`src/rtl/day3_rucksack_engine.sv`:
```
// Rucksack priority engine.
// Walks a zero-terminated item list held in an external asynchronous ROM,
// one word per clock, and accumulates the priority of the single item that
// is common to both halves of a line (mode 0) or to every line of a group
// of GROUP lines (mode 1). Any anomaly raises a sticky err flag.
//
// state     | meaning
// ----------+-------------------------------------------------------------
// IDLE      | waiting for start after reset
// SCAN      | mode 0: measure the current line length up to its terminator
// FILL_A    | mode 0: collect first-half item codes into mask_a
// FILL_B    | mode 0: collect second-half item codes into mask_b
// FILL_LINE | mode 1: collect one line into lmask, fold into acc at terminator
// RESOLVE   | score the common-item set x, then step past the terminator
// DONE      | results held until the next start
module day3_rucksack_engine #(
  parameter int ADDR_W = 12,
  parameter int DATA_W = 8,
  parameter int SET_W  = 64,
  parameter int SUM_W  = 32,
  parameter int GROUP  = 3
) (
  input  logic              clk,
  input  logic              rst_n,
  input  logic              start,
  input  logic              mode,
  output logic [ADDR_W-1:0] rom_addr,
  input  logic [DATA_W-1:0] rom_data,
  output logic [SUM_W-1:0]  sum,
  output logic [15:0]       line_count,
  output logic              busy,
  output logic              done,
  output logic              err
);

  localparam int LEN_W = ADDR_W + 1;
  localparam int IDX_W = $clog2(SET_W);
  localparam int GRP_W = (GROUP > 2) ? $clog2(GROUP) : 1;

  typedef enum logic [2:0] {
    S_IDLE, S_SCAN, S_FILL_A, S_FILL_B, S_FILL_LINE, S_RESOLVE, S_DONE
  } state_t;

  state_t             state_q, state_d;
  logic               mode_q, mode_d;
  logic [ADDR_W-1:0]  addr_q, addr_d;
  logic [ADDR_W-1:0]  line_start_q, line_start_d;
  logic [LEN_W-1:0]   len_q, len_d;
  logic [ADDR_W-1:0]  cnt_q, cnt_d;
  logic [GRP_W-1:0]   grp_q, grp_d;
  logic [SET_W-1:0]   mask_a_q, mask_a_d;
  logic [SET_W-1:0]   mask_b_q, mask_b_d;
  logic [SET_W-1:0]   lmask_q, lmask_d;
  logic [SET_W-1:0]   acc_q, acc_d;
  logic [SET_W-1:0]   x_q, x_d;
  logic [SUM_W-1:0]   sum_q, sum_d;
  logic [15:0]        lc_q, lc_d;
  logic               err_q, err_d;
  logic               busy_q, busy_d;
  logic               done_q, done_d;

  logic               code_ok;
  logic [SET_W-1:0]   code_bit;
  logic               addr_max;
  logic [ADDR_W-1:0]  half;
  logic               half_last;
  logic [SET_W-1:0]   mask_b_next;
  logic               x_seen;
  logic               x_multi;
  logic [IDX_W-1:0]   x_idx;

  assign rom_addr   = addr_q;
  assign sum        = sum_q;
  assign line_count = lc_q;
  assign busy       = busy_q;
  assign done       = done_q;
  assign err        = err_q;

  // Decode the current ROM word into a one-hot item bit; invalid codes give no bit.
  always_comb begin
    code_ok     = (rom_data != '0) && (int'(rom_data) < SET_W);
    code_bit    = code_ok ? (SET_W'(1) << rom_data) : '0;
    addr_max    = (addr_q == '1);
    half        = len_q[LEN_W-1:1];
    half_last   = (cnt_q == half - ADDR_W'(1));
    mask_b_next = mask_b_q | code_bit;
  end

  // Classify the common-item set as empty, single (with its index) or multiple.
  always_comb begin
    x_seen  = 1'b0;
    x_multi = 1'b0;
    x_idx   = '0;
    for (int i = 0; i < SET_W; i++) begin
      if (x_q[i]) begin
        if (x_seen) x_multi = 1'b1;
        x_seen = 1'b1;
        x_idx  = IDX_W'(i);
      end
    end
  end

  // Next-state and datapath decisions for every state.
  always_comb begin
    state_d      = state_q;
    mode_d       = mode_q;
    addr_d       = addr_q;
    line_start_d = line_start_q;
    len_d        = len_q;
    cnt_d        = cnt_q;
    grp_d        = grp_q;
    mask_a_d     = mask_a_q;
    mask_b_d     = mask_b_q;
    lmask_d      = lmask_q;
    acc_d        = acc_q;
    x_d          = x_q;
    sum_d        = sum_q;
    lc_d         = lc_q;
    err_d        = err_q;

    case (state_q)
      S_IDLE, S_DONE: begin
        if (start) begin
          mode_d       = mode;
          addr_d       = '0;
          line_start_d = '0;
          len_d        = '0;
          cnt_d        = '0;
          grp_d        = '0;
          mask_a_d     = '0;
          mask_b_d     = '0;
          lmask_d      = '0;
          acc_d        = '0;
          x_d          = '0;
          sum_d        = '0;
          lc_d         = '0;
          err_d        = 1'b0;
          state_d      = mode ? S_FILL_LINE : S_SCAN;
        end
      end

      S_SCAN: begin
        if (rom_data != '0) begin
          if (addr_max) begin
            err_d   = 1'b1;
            state_d = S_DONE;
          end else begin
            addr_d = addr_q + ADDR_W'(1);
            len_d  = len_q + LEN_W'(1);
          end
        end else if (len_q == '0) begin
          state_d = S_DONE;
        end else if (len_q[0]) begin
          // Odd-length line cannot be split in two: flag it and move on.
          err_d = 1'b1;
          if (addr_max) begin
            state_d = S_DONE;
          end else begin
            addr_d       = addr_q + ADDR_W'(1);
            line_start_d = addr_q + ADDR_W'(1);
            len_d        = '0;
          end
        end else begin
          addr_d  = line_start_q;
          cnt_d   = '0;
          state_d = S_FILL_A;
        end
      end

      // Fill addresses always stay below the terminator, so no overflow here.
      S_FILL_A: begin
        if (code_ok) mask_a_d = mask_a_q | code_bit;
        else         err_d    = 1'b1;
        addr_d = addr_q + ADDR_W'(1);
        if (half_last) begin
          cnt_d   = '0;
          state_d = S_FILL_B;
        end else begin
          cnt_d = cnt_q + ADDR_W'(1);
        end
      end

      S_FILL_B: begin
        mask_b_d = mask_b_next;
        if (!code_ok) err_d = 1'b1;
        addr_d = addr_q + ADDR_W'(1);
        if (half_last) begin
          cnt_d   = '0;
          x_d     = mask_a_q & mask_b_next;
          state_d = S_RESOLVE;
        end else begin
          cnt_d = cnt_q + ADDR_W'(1);
        end
      end

      S_FILL_LINE: begin
        if (rom_data != '0) begin
          if (code_ok) lmask_d = lmask_q | code_bit;
          else         err_d   = 1'b1;
          len_d = len_q + LEN_W'(1);
          if (addr_max) begin
            err_d   = 1'b1;
            state_d = S_DONE;
          end else begin
            addr_d = addr_q + ADDR_W'(1);
          end
        end else if (len_q == '0) begin
          if (grp_q != '0) err_d = 1'b1;
          state_d = S_DONE;
        end else if (grp_q == GRP_W'(GROUP - 1)) begin
          // Last line of the group: address stays on the terminator for RESOLVE.
          x_d     = acc_q & lmask_q;
          lmask_d = '0;
          len_d   = '0;
          state_d = S_RESOLVE;
        end else begin
          acc_d   = (grp_q == '0) ? lmask_q : (acc_q & lmask_q);
          lmask_d = '0;
          len_d   = '0;
          grp_d   = grp_q + GRP_W'(1);
          if (addr_max) begin
            err_d   = 1'b1;
            state_d = S_DONE;
          end else begin
            addr_d = addr_q + ADDR_W'(1);
          end
        end
      end

      S_RESOLVE: begin
        if (x_seen && !x_multi) sum_d = sum_q + SUM_W'(x_idx);
        else                    err_d = 1'b1;
        lc_d     = lc_q + 16'd1;
        mask_a_d = '0;
        mask_b_d = '0;
        lmask_d  = '0;
        acc_d    = '0;
        x_d      = '0;
        len_d    = '0;
        grp_d    = '0;
        if (addr_max) begin
          err_d   = 1'b1;
          state_d = S_DONE;
        end else begin
          addr_d       = addr_q + ADDR_W'(1);
          line_start_d = addr_q + ADDR_W'(1);
          state_d      = mode_q ? S_FILL_LINE : S_SCAN;
        end
      end

      default: state_d = S_IDLE;
    endcase

    busy_d = (state_d != S_IDLE) && (state_d != S_DONE);
    done_d = (state_d == S_DONE);
  end

  // State and registered outputs; reset clears everything immediately.
  always_ff @(posedge clk or negedge rst_n) begin
    if (!rst_n) begin
      state_q      <= S_IDLE;
      mode_q       <= 1'b0;
      addr_q       <= '0;
      line_start_q <= '0;
      len_q        <= '0;
      cnt_q        <= '0;
      grp_q        <= '0;
      mask_a_q     <= '0;
      mask_b_q     <= '0;
      lmask_q      <= '0;
      acc_q        <= '0;
      x_q          <= '0;
      sum_q        <= '0;
      lc_q         <= '0;
      err_q        <= 1'b0;
      busy_q       <= 1'b0;
      done_q       <= 1'b0;
    end else begin
      state_q      <= state_d;
      mode_q       <= mode_d;
      addr_q       <= addr_d;
      line_start_q <= line_start_d;
      len_q        <= len_d;
      cnt_q        <= cnt_d;
      grp_q        <= grp_d;
      mask_a_q     <= mask_a_d;
      mask_b_q     <= mask_b_d;
      lmask_q      <= lmask_d;
      acc_q        <= acc_d;
      x_q          <= x_d;
      sum_q        <= sum_d;
      lc_q         <= lc_d;
      err_q        <= err_d;
      busy_q       <= busy_d;
      done_q       <= done_d;
    end
  end

endmodule

```
`config.mk`:
```
export PLATFORM = ihp-sg13g2
export DESIGN_NAME = day3_rucksack_engine
export DESIGN_NICKNAME = d
export VERILOG_FILES = /design/src/rtl/day3_rucksack_engine.sv
export SDC_FILE = /design/constraint.sdc
export NUM_CORES = 1
export LEC_CHECK = 0
export BUFFER_PORTS_ARGS = -buffer_cell sg13g2_buf_4
export CAP_MARGIN = 20
export CORE_ASPECT_RATIO = 0.8
export CORE_MARGIN = 20
export CORE_UTILIZATION = 62
export DETAILED_ROUTE_END_ITERATION = 12
export MAX_ROUTING_LAYER = Metal4
export PLACE_DENSITY = 0.83
export SYNTH_ARGS = -nofsm -noshare
export SYNTH_HDL_FRONTEND = slang
export SYNTH_SLANG_ARGS = --single-unit
```
`constraint.sdc`:
```
create_clock -name clk -period 3.4 [get_ports clk]
set_clock_uncertainty 0.1 [all_clocks]
set_input_delay 0.17 -clock clk [delete_from_list [all_inputs] [get_ports clk]]
set_output_delay 0.17 -clock clk [all_outputs]
set_load 0.02 [all_outputs]
```
; ---- Yosys cells after proc, flatten, opt, wreduce, memory -nomap -nowiden
; Index checks and enable logic that the tools add are counted.
[word_totals]
ff_bits = 426
input_bits = 12
out_inout_bits = 63
wordCells = 438
[classes]
add_sub_neg = 7
n_lt_le_gt_ge = 1
eq_ne = 33
shifts = 1
n_mux = 338
bitwise = 5
reduce_logical = 35
[ops]
columns = operator, n
row1 = 64-bit 2-to-1 mux, 14
row2 = 64-bit case mux with 3 select lines, 4
row3 = 6-bit 2-to-1 mux, 62
row4 = 64-bit case mux with 4 select lines, 1
row5 = 1-bit 2-to-1 mux, 204
row6 = 12-bit 2-to-1 mux, 16
row7 = 64-bit OR, 3
row8 = 64-bit bitwise AND, 2
row9 = 13-bit 2-to-1 mux, 8
row10 = 12-bit case mux with 3 select lines, 2
row11 = 32-bit 2-to-1 mux, 2
row12 = 32-bit case mux with 2 select lines, 1
row13 = "1-bit by 8-bit left shift with 64-bit output, first input constant", 1
row14 = 12-bit case mux with 5 select lines, 1
row15 = 13-bit case mux with 4 select lines, 1
row16 = 3-bit 2-to-1 mux, 13
row17 = 32-bit by 6-bit adder with 32-bit output, 1
row18 = 16-bit case mux with 2 select lines, 1
row19 = "3-bit != test, second input constant", 9
row20 = 5-bit AND reduction, 5
row21 = "12-bit by 1-bit adder with 12-bit output, second input constant", 2
row22 = "2-bit != test, second input constant", 12
row23 = 3-bit case mux with 6 select lines, 1
row24 = 3-bit nonzero test, 6
row25 = 31 further kinds, 48

; ---- Logic depth before layout (Yosys ltp)
; Gate-level depths: netlist (run 1).
[depth]
depth_word = 132
ltp_mapped = 20
depth_no_buf = 13

; ---- Worst setup path before layout (run 1)
; Ideal clock, no wire load.
[synth_timing]
path_kind = reg2reg
from = reg x_q[12]
to = reg sum_q[10], in the netlist sum[10]
setup_time_ps = 117
t_arrival_ps = 2304
required_ps = 3183
path_slack_ps = 879
path_stages_with_launch = 20
n_path_buf = 6
synth_period_minus_slack_ps = 2521
cell_sequence = dfrbpq_1 > buf_8 > nor4_2 > and4_1 > buf_8 > nand3_1 > buf_4 > or3_1 > buf_2 > nor4_2 > nor4_1 > or4_1 > a221oi_1 > nor2_1 > buf_4 > nor3_2 > buf_8 > nand4_1 > xnor2_1 > and2_1
[synth_via]
elab_chain_len = 107
word_cells_on_any_way = 214
cone_classes = add/sub (1) / eq/ne (1) / mux (209) / reduce/logical (3)
[synth_rtl]
columns = item, line_no
row1 = from (decl), 55  ; logic [SET_W-1:0] x_q, x_d;
row2 = from (signal assigned), 272  ; x_q <= '0;
row3 = from (signal assigned), 290  ; x_q <= x_d;
row4 = 1-bit 2-to-1 mux, 95  ; if (x_q[i]) begin
row5 = 1-bit 2-to-1 mux, 96  ; if (x_seen) x_multi = 1'b1;
row6 = 1-bit 2-to-1 mux, 95
row7 = 1-bit 2-to-1 mux, 96
row8 = 1-bit 2-to-1 mux, 95
row9 = 1-bit 2-to-1 mux, 96
row10 = 1-bit 2-to-1 mux, 95
row11 = 1-bit 2-to-1 mux, 96
row12 = [... 91 more ...], -
row13 = 1-bit 2-to-1 mux, 96
row14 = 1-bit 2-to-1 mux, 95
row15 = 1-bit 2-to-1 mux, 96
row16 = 1-bit 2-to-1 mux, 95
row17 = 1-bit zero test, 231  ; if (x_seen && !x_multi) sum_d = sum_q + SUM_W'(x_idx);
row18 = 1-bit logical AND, 231
row19 = 2-bit != test (no source line), -
row20 = 3-bit AND reduction (no source line), -
row21 = to (signal assigned), 291  ; sum_q <= sum_d;
row22 = to (decl), 56  ; logic [SUM_W-1:0] sum_q, sum_d;
; Several ways; a longest one is shown, not always the timed one. The select of a mux whose other input is x is not followed.
; A chain may end at the register's enable or synchronous reset.

; ---- Worst setup path after layout (run 1)
[layout_timing]
from = reg len_q[2]
to = reg x_q[14]
[layout_via]
elab_chain_len = 4
word_cells_on_any_way = 6
cone_classes = add/sub (1) / eq/ne (3) / reduce/logical (2)
[layout_rtl]
columns = item, line_no
row1 = from (decl), 48  ; logic [LEN_W-1:0] len_q, len_d;
row2 = from (signal assigned), 283  ; len_q <= len_d;
row3 = 12-bit by 1-bit subtractor with 12-bit output, 85  ; half_last = (cnt_q == half - ADDR_W'(1));
row4 = 12-bit == test, 85
row5 = 2-bit != test (no source line), -
row6 = 6-bit AND reduction (no source line) *, -
; Mark *: on every way between the ends. The rest lies on a longest branch, timed or not.

==> metrics.md, run 1 <==
| Metric | Value |
|---|---|
| Outcome | complete, no violations |
| Initial antenna violation count | 0 |
| Area after DPL | 40,900 sq um |
| Synth area leader | dfrbpq_1 |
| Syn. warnings | 1 |
| Total track usage | 0.162 |
| Critical path cell sequence | or4_1 -> nor4_2 -> and2_1 -> xor2_1 -> a21oi_1 -> o21ai_1 -> and4_1 -> nor2b_1 -> a221oi_1 -> buf_1 -> buf_1 -> buf_1 -> mux2_1 |
| Register area share after synthesis | 0.518 |
| Critical path class | flop to flop |
| Post-DP HPWL | 59,600 um |
| Vias post-DR | 18,526 |
| Share of cells above drive strength 1 | 0.0646 |
| DR pass1 iterations | 5 |
| Tcrit/Tclk final | 0.888 |
| Most Frequent Cell on Critical Path | buf_1 |
| Post-cts sizing count | 0 |
| Syn_area_per_cell | about 16 sq um |
| Design area | 44,000 sq um |
| Largest net degree at the start of global routing | 9 |
| Setup TNS | 0 ps |
| Max Freq | 331 MHz |
| Mapped Nets | 2,567 |
| Post-DRT Antenna Nets | 0 |
| Tapcell Cnt | 0 |
| WL final | between 70,000 and 80,000 um |
| I/O Pins | 75 |
| Vias in the first global route | between 15,000 and 20,000 |
| 1st-iter DRT viols | about 1,200 |
| Die Wd | 325 um |
| TritonCTS clock tree | built |
| RSZ-0062 raised after global routing | no |
| Top-count cell post-synth | dfrbpq_1 |
| Data arrival, critical path | 3080 ps |
| Avg Vias per Cell | 6.96 |
| Startpoint type of the worst setup path | flop |
| GRT Residual Overflow | 0 |
| Die Y | 268 um |
| Smallest hold slack | between 70 and 80 ps |
| Top-area cell type share of the netlist area | 0.518 |
| Crit path largest cell delay | 320 ps |
| Max Cap Viol | 0 |
| Syn Inst Count | between 2,000 and 3,000 |
| Worst hold path class | input pin to async pin |
| Endpoint class of the critical path | flop |
| Max_slew headroom | 0.739 |
| Setup violators final | 0 |
| I/O Buffers | 74 |
| Diodes inserted | 0 |
| Final Critical Period | 3020 ps |
| CTS Buffer Depth | 3 |
| Req. time, crit path | 3460 ps |
| Dpl ws | between 300 and 400 ps |
| FILL cells | 2,814 |
| Avg WL per Cell | 29.9 um |
| Remaining DRCs | 0 |
| Max-fanout violation count | 0 |
| Least-Margin Pin Slew | 654 ps |
| Num CTS Buffers | 63 |
| Root buffer cell | buf_16 |
| Register bit total from synthesis | 426 |
| Row count | 59 |
| First-pass GRT wire length | 126,000 um |
| Slack of the critical path | 380 ps |
| Initial core utilization | 0.635 |
| Peak supply drop | 10.3 mV |
| Static Leak | roughly 1500 nW |
| Synth-to-Final Area Change | 9.00% |
| Clock transition at path regs | about 30 ps |
| Top_reg_cell synth | dfrbpq_1 |
| RePlAce Congestion | about 0.64 |
| Dominant cells by area after synthesis | dfrbpq_1, nor2_1, a21oi_1, o21ai_1, buf_1 |
| Pwr/cell area | between 300 and 400 nW/um^2 |
| Distinct cells, synth | 33 |
| Nets | 2,673 |
| Final max-slew violation count | 0 |
| H-tree depth | 3 |
| Core area | 63,500 sq um |
| Clock latency on the worst-skew pair | about 280 ps |
| CTS sink cnt | between 400 and 500 |
| Slowest-stage cell, CP | nor4_2 |
| Post-Synthesis Cell Area | 40,300 sq um |
| Most frequent cells after synthesis | dfrbpq_1, nor2_1, a21oi_1 |
| Die Area | just under 90,000 sq um |
| Final Hold Viols | 0 |
| Crit path max fanout | 8 |
sequential cells by signal, indices dropped and copies added, names as in the netlist:
register and count:
mode_q 1, acc_q 64, mask_a_q 64, done 1, sum 32, state_q 3
rom_addr 12, cnt_q 12, x_q 64, line_count 16, line_start_q 12, len_q 13
lmask_q 64, busy 1, grp_q 2, err 1, mask_b_q 64
cell type report:
type                            instances  area [sq um]  share of cell area
Multi-Input combinational cell       1735         16600               0.377
Clock buffer                           66          2990              0.0681
Sequential cell                       426         20900               0.475
Inverter                              120           653              0.0149
Timing Repair Buffer                  315          2870              0.0653
cell usage in the layout, fill, tap and decap left out, types with 20 or more instances in the layout:
master / n
dfrbpq_1: 426
nor2_1: 402
a21oi_1: 275
buf_1: 231
o21ai_1: 211
nand2_1: 185
inv_1: 120
and2_1: 92
a22oi_1: 83
buf_4: 75
nand3_1: 67
buf_16: 66
mux2_1: 61
xnor2_1: 52
nor3_1: 51
xor2_1: 32
or2_1: 27
nand2b_1: 24
a21o_1: 20
nor4_1: 20
a221oi_1: 20
timing repair:
item / 4_1_cts / 5_1_grt
hold endpoints to repair: 1 / 0
hold buffers: 1 / 0
setup endpoints to repair: 0 / 1
setup buffers: 0 / 2
critical path: cells and delay by family (launching register included):
family	cells	cell delay [ps]
AOI/OAI and AO/OA	3	400
xor gates and xnor gates	1	130
buffers and inverters	3	700
DFF	1	240
muxes	1	200
and+or+nand+nor	5	1110
power by group:
part / switching, mW / internal, mW
Sequential: 0.370 / 7.97
Combinational: 2.92 / 1.62
Clock: 1.46 / 2.82
Total: 4.75 / 12.4
worst paths after layout:
path                            slack (ps)  cells after the start                      end                   start
worst max-delay path                   380                     13      x_q[14]$_DFFE_PN0P_    len_q[2]$_DFFE_PN0P_
worst min-delay path                    70                      1       x_q[0]$_DFFE_PN0P_                   rst_n
worst max register to register         380                     13      x_q[14]$_DFFE_PN0P_    len_q[2]$_DFFE_PN0P_
worst min register to register         170                      1   lmask_q[0]$_DFFE_PN0P_  lmask_q[0]$_DFFE_PN0P_
max in group asynchronous             2060                      6  lmask_q[22]$_DFFE_PN0P_                   rst_n
min in group clk                       160                      5  lmask_q[51]$_DFFE_PN0P_             rom_data[4]
cells by family after synthesis:
group	after synthesis	share of synthesized area
simple gates	981	0.208
compound gates	609	0.145
flops	426	0.518
buf+inv	394	0.0716
xor+xnor	84	0.0302
mux	61	0.0275
per-stage QoR:
step            util  power [mW]  std cells
3_5_place_dp   0.645        12.8       2593
5_1_grt        0.692        17.8       2662
3_3_place_gp   0.645        12.6       2593
2_1_floorplan      -        11.5       2555
4_1_cts        0.692        17.1       2660
6_report       0.692        17.2       2662
per-layer routing:
metal | routed length (um) | vias to the layer above | track usage
Metal5 | 0 | - | -
Metal3 | 36900 | 633 | 0.193
Metal4 | 3430 | 0 | 0.00171
Metal1 | - | 9106 | -
Metal2 | 39300 | 8787 | 0.282
No activity file was read; power rests on OpenSTA's default activity.
==> run 2, diff against run 1 <==
CORE_ASPECT_RATIO = 0.7   (was 0.8)
==> metrics.md, run 2 (synthesized netlist as in run 1, its figures left out) <==
| Metric | Value |
|---|---|
| Crit path max fanout | 8 (unchanged) |
| Max Freq | 324 MHz (-2.1%) |
| I/O Buffers | 74 (unchanged) |
| Worst hold path class | input pin to flop |
| First-pass GRT wire length | 127,000 um (+0.95%) |
| Max_slew headroom | 0.720 (-0.0192) |
| Slack of the critical path | 316 ps (-64.3 ps) |
| Setup violators final | 0 (unchanged) |
| Total track usage | 0.163 (+0.00113) |
| RePlAce Congestion | 0.620 (-2.8%) |
| Most frequent cells in the layout | dfrbpq_1, nor2_1, a21oi_1 |
| Die Y | 253 um (-5.5%) |
| Peak supply drop | 9.39 mV (-9.2%) |
| Worst R2R Setup Slack | 320 ps (-60 ps) |
| Core area | 63,300 sq um (-0.33%) |
| Initial core utilization | 0.637 (+0.00213) |
| Diodes inserted | 0 (unchanged) |
| I/O Pins | 75 (unchanged) |
| GRT Residual Overflow | 0 (unchanged) |
| Row count | 55 (-6.8%) |
| Root buffer cell | buf_16 |
| CTS sink cnt | 426 (unchanged) |
| Setup TNS | 0 ps (unchanged) |
| Tapcell Cnt | 0 (unchanged) |
| Dpl ws | 308 ps (+6.34 ps) |
| Die Area | 87,400 sq um (+0.23%) |
| Largest net degree at the start of global routing | 9 (unchanged) |
| Worst r2r dst | sum[10]$_DFFE_PN0P_ |
| Remaining DRCs | 0 (unchanged) |
| Leading cell type in the layout, fill and taps excluded | dfrbpq_1 |
| Switch Pwr | 4.80 mW (+1.0%) |
| Max-fanout violation count | 0 (unchanged) |
| Outcome | complete, no violations |
| H-tree depth | 3 (unchanged) |
| Nets | 2,670 (-0.11%) |
| Metal4 Wirelength | 3190 um (-7.0%) |
| RSZ-0062 raised after global routing | no |
| Tcrit/Tclk final | 0.907 (+0.0189) |
| Final Hold Viols | 0 (unchanged) |
| WL final | 80,500 um (+0.93%) |
| Routed length on Metal2 | 38,300 um (-2.6%) |
| Data arrival, critical path | 3150 ps (+70 ps) |
| Worst Setup EP | sum[10]$_DFFE_PN0P_ |
| Vias post-DR | 18,335 (-1.0%) |
| Initial antenna violation count | 0 (unchanged) |
| Startpoint type of the worst setup path | flop |
| Power share of the combinational group | 0.267 (+0.002) |
| Num CTS Buffers | 63 (unchanged) |
| Synth-to-Final Area Change | 8.98% (about the same) |
| Endpoint class of the critical path | flop |
| Post-DP HPWL | 61,000 um (+2.5%) |
| Hold path depth | 5 |
| Final max-slew violation count | 0 (unchanged) |
| Least-Margin Pin Slew | 702 ps (+48.2 ps) |
| FILL cells | 2,797 (-0.60%) |
| Vias in the first global route | 18,690 (+1.4%) |
| 1st-iter DRT viols | 1,195 (-1.7%) |
| Critical Path Source | x_q[32]$_DFFE_PN0P_ |
| Critical path class | flop to flop |
| R2R cell count | 13 (unchanged) |
| Clock latency on the worst-skew pair | 290 ps (about the same) |
| DR pass1 iterations | 5 (unchanged) |
| Clock transition at path regs | 30 ps (about the same) |
| Routed wl Metal3 | 39,000 um (+5.5%) |
| FF-to-FF Start | x_q[32]$_DFFE_PN0P_ |
| Avg WL per Cell | 30.3 um (+1.0%) |
| Die Wd | 345 um (+6.1%) |
| Post-DRT Antenna Nets | 0 (unchanged) |
| Static Leak | 1510 nW (-1.2%) |
| Cell Int Power | 12.4 mW (about the same) |
| Pwr/cell area | 392 nW/um^2 (+0.26%) |
| TritonCTS clock tree | built |
| Clock network fraction of design power | 0.248 (about the same) |
| Net Sw Frac | 0.279 (+0.00215) |
| Max Cap Viol | 0 (unchanged) |
| Seq pwr share | 0.485 (about the same) |
| Share of cells above drive strength 1 | 0.0662 (+0.00158) |
| Req. time, crit path | 3470 ps (about the same) |
| Final Critical Period | 3080 ps (+64.3 ps) |
| Avg Vias per Cell | 6.90 (-0.92%) |
| CTS Buffer Depth | 3 (unchanged) |
==> run 2: cell count changes in the layout (fill, tap and decap cells not counted), sizes merged <==
cell	previous run	this run
buf	380	377
==> run 2: routing by layer <==
| metal | track usage | vias up | share of wire |
|---|---|---|---|
| Metal3 | 0.209 | 570 | 0.48 |
| Metal4 | 0.00307 | 0 | 0.040 |
| Metal1 | - | 9101 | - |
| Metal2 | 0.267 | 8664 | 0.48 |
| Metal5 | - | - | 0 |
==> run 2: power by group through the flow <==
stage	Clock, mW	Combinational, mW	Sequential [mW]
6_report	4.27	4.59	8.35
5_1_grt	4.45	4.98	8.41
4_1_cts	4.28	4.45	8.34
3_5_place_dp	0	4.40	8.39
3_3_place_gp	0	4.25	8.36
2_1_floorplan	0	3.20	8.27
==> run 2: area by class of cell <==
type                    count  area, sq um  share of cell area
flip-flops and latches    426        20900               0.475
repair buffers            312         2860              0.0651
clock buffers              66         2990              0.0681
multi-input cells        1735        16600               0.377
inverters                 120          653              0.0149
==> run 2: through the flow <==
| stage | utilization | hold slack [ps] | instance area, sq um | instances | total power, mW |
|---|---|---|---|---|---|
| 3_3_place_gp | 0.647 | 166 | 40900 | 2590 | 12.6 |
| 3_5_place_dp | 0.647 | 166 | 40900 | 2590 | 12.8 |
| 2_1_floorplan | - | 155 | 40300 | 2555 | 11.5 |
| 4_1_cts | 0.694 | 78.9 | 43900 | 2657 | 17.1 |
| 5_1_grt | 0.695 | 107 | 43900 | 2659 | 17.8 |
| 6_report | 0.695 | 117 | 43900 | 2659 | 17.2 |
==> run 2: how the worst min path moves through the flow <==
stage                                to  slack (ps)                    start
5_1_grt            cnt_q[5]$_DFFE_PN0P_         110                    rst_n
4_1_cts        mask_a_q[16]$_DFFE_PN0P_          80              rom_data[4]
3_5_place_dp    mask_b_q[0]$_DFFE_PN0P_         170  mask_b_q[0]$_DFFE_PN0P_
2_1_floorplan   mask_a_q[0]$_DFFE_PN0P_         150  mask_a_q[0]$_DFFE_PN0P_
6_report       mask_a_q[16]$_DFFE_PN0P_         120              rom_data[4]
3_3_place_gp    mask_a_q[0]$_DFFE_PN0P_         170  mask_a_q[0]$_DFFE_PN0P_
==> run 2: worst max-delay path, stage by stage (launching register included) <==
cell and delay (ps):
dfrbpq_1 240, nor4_2 280, nand4_1 340, or2_1 230, nor4_2 200, a21oi_1 110
nand2b_2 130, or4_1 220, a221oi_1 160, nor2_1 260, nor3_2 290, nand4_1 190
xnor2_1 100, and2_1 100
==> run 2: what timing repair did <==
item / in CTS / in global routing
setup endpoints to repair: 0 / 1
endpoints found under the hold margin: 1 / 0
setup buffers: 0 / 2
hold buffers: 1 / 0
gates resized for setup: 0 / 0
==> run 3, diff against run 2 <==
PLACE_DENSITY = 0.87   (was 0.83)
==> metrics.md, run 3 (synthesized netlist as in run 1, its figures left out) <==
| Metric | Value |
|---|---|
| Total track usage | 0.166 (+0.00341) |
| Worst hold path class | input pin to flop |
| Max-fanout violation count | 0 (unchanged) |
| Final Critical Period | 3200 ps (+118 ps) |
| Die Y | 253 um (unchanged) |
| Crit path max fanout | 8 (unchanged) |
| I/O Pins | 75 (unchanged) |
| Diodes inserted | 0 (unchanged) |
| Area after DPL | 40,900 sq um (about the same) |
| Initial antenna violation count | 0 (unchanged) |
| WL final | 83,000 um (+3.1%) |
| Slack of the critical path | 198 ps (-118 ps) |
| Synth-to-Final Area Change | 8.90% (about the same) |
| Critical path class | flop to flop |
| Worst R2R Setup Slack | 200 ps (-120 ps) |
| Post-DRT Antenna Nets | 0 (unchanged) |
| Peak supply drop | 6.00 mV (-36%) |
| Post-DP HPWL | 62,400 um (+2.2%) |
| Final Hold Viols | 0 (unchanged) |
| Remaining DRCs | 0 (unchanged) |
| RePlAce Congestion | 0.653 (+5.3%) |
| FF-to-FF Start | x_q[12]$_DFFE_PN0P_ |
| Setup TNS | 0 ps (unchanged) |
| Max_slew headroom | 0.730 (+0.0105) |
| CTS sink cnt | 426 (unchanged) |
| Static Leak | 1530 nW (+1.5%) |
| Worst r2r dst | sum[10]$_DFFE_PN0P_ |
| Root buffer cell | buf_16 |
| CTS Buffer Depth | 3 (unchanged) |
| Design area | 43,900 sq um (about the same) |
| Core area | 63,300 sq um (unchanged) |
| Max Freq | 312 MHz (-3.7%) |
| Pwr/cell area | 392 nW/um^2 (+0.10%) |
| Dpl ws | 302 ps (-5.67 ps) |
| Clock transition at path regs | 30 ps (about the same) |
| Smallest hold slack | 165 ps (+47.9 ps) |
| Vias post-DR | 18,784 (+2.4%) |
| FILL cells | 2,733 (-2.3%) |
| Setup violators final | 0 (unchanged) |
| Endpoint class of the critical path | flop |
| DR pass1 iterations | 6 (+1) |
| Max Cap Viol | 0 (unchanged) |
| Finished Layout Cells | 2,656 (-0.11%) |
| Post-CTS setup buffer count | 0 (unchanged) |
| TritonCTS clock tree | built |
| Die Area | 87,400 sq um (unchanged) |
| Least-Margin Pin Slew | 676 ps (-26.3 ps) |
| Final max-slew violation count | 0 (unchanged) |
| Row count | 55 (unchanged) |
| Startpoint type of the worst setup path | flop |
| R2R cell count | 13 (unchanged) |
| Data arrival, critical path | 3270 ps (+120 ps) |
| Tot Pwr | 17.2 mW (about the same) |
| Nets | 2,667 (-0.11%) |
| Leading cell type in the layout, fill and taps excluded | dfrbpq_1 |
| RSZ-0062 raised after global routing | no |
| Hold Buf Count CTS | 2 (+1) |
| Fin util | 0.694 (about the same) |
| Num CTS Buffers | 63 (unchanged) |
| Worst Setup EP | sum[10]$_DFFE_PN0P_ |
| I/O Buffers | 74 (unchanged) |
| Post-cts sizing count | 0 (unchanged) |
| Tcrit/Tclk final | 0.942 (+0.0347) |
| Avg Vias per Cell | 7.07 (+2.6%) |
| H-tree depth | 3 (unchanged) |
| Die Wd | 345 um (unchanged) |
| Largest net degree at the start of global routing | 9 (unchanged) |
| Clock latency on the worst-skew pair | 290 ps (about the same) |
| Outcome | complete, no violations |
| Initial core utilization | 0.637 (unchanged) |
| Tapcell Cnt | 0 (unchanged) |
| Avg WL per Cell | 31.2 um (+3.3%) |
| First-pass GRT wire length | 129,000 um (+1.8%) |
| Most frequent cells in the layout | dfrbpq_1, nor2_1, a21oi_1 |
| Placed insts | 2,588 (-0.077%) |
| Share of cells above drive strength 1 | 0.0663 (+0.0000748) |
| Critical Path Source | x_q[12]$_DFFE_PN0P_ |
| 1st-iter DRT viols | 1,296 (+8.5%) |
| Vias in the first global route | 18,694 (+0.021%) |
| GRT Residual Overflow | 0 (unchanged) |
| Req. time, crit path | 3470 ps (about the same) |
[run 3: cell types whose count changed in the layout (fill, tap and decap cells not counted)]
cell | previous run | this run
buf_4 | 76 | 75
buf_8 | 1 | 0
buf_2 | 10 | 12
dlygate4sd3_1 | 1 | 2
buf_1 | 224 | 220
[run 3: cell type report]
cell class,count,area (sq um),share of cell area
Sequential cell,426,20900,0.475
Clock buffer,66,2990,0.0682
Multi-Input combinational cell,1735,16600,0.377
Inverter,120,653,0.0149
Timing Repair Buffer,309,2830,0.0644
[run 3: critical path, cell delays in order, from the launching register on]
cell and delay (ps):
dfrbpq_1 230, nor4_2 300, and4_1 300, nand3_1 360, or3_1 270, nor4_2 150, nor4_1 70, or4_1 200
a221oi_1 180, nor2_1 250, nor3_2 280, nand4_1 190, xnor2_1 120, and2_1 80
[run 3: power by group]
group | internal [mW] | switching, mW | total [mW]
logic | 1.59 | 2.97 | 4.56
clock network | 2.82 | 1.48 | 4.30
registers | 7.97 | 0.371 | 8.35
total | 12.4 | 4.82 | 17.2
[run 3: worst min-delay path by stage]
stage	startpoint	end	slack (ps)	cells after the start
finish	rom_data[5]	lmask_q[32]$_DFFE_PN0P_	160	5
global route	rom_data[5]	lmask_q[32]$_DFFE_PN0P_	170	5
CTS	rom_data[5]	lmask_q[32]$_DFFE_PN0P_	130	5
detailed placement	mask_b_q[0]$_DFFE_PN0P_	mask_b_q[0]$_DFFE_PN0P_	170	1
global placement	mask_a_q[0]$_DFFE_PN0P_	mask_a_q[0]$_DFFE_PN0P_	170	1
floorplan	mask_a_q[0]$_DFFE_PN0P_	mask_a_q[0]$_DFFE_PN0P_	150	1
[run 3: per-layer routing]
metal   part of all wire  routed length [um]  up-vias  track usage
Metal2              0.46               38600     8866        0.274
Metal5                 0                   0        -            -
Metal1                 -                   -     9086            -
Metal3              0.48               39500      832        0.209
Metal4             0.059                4870        0      0.00600
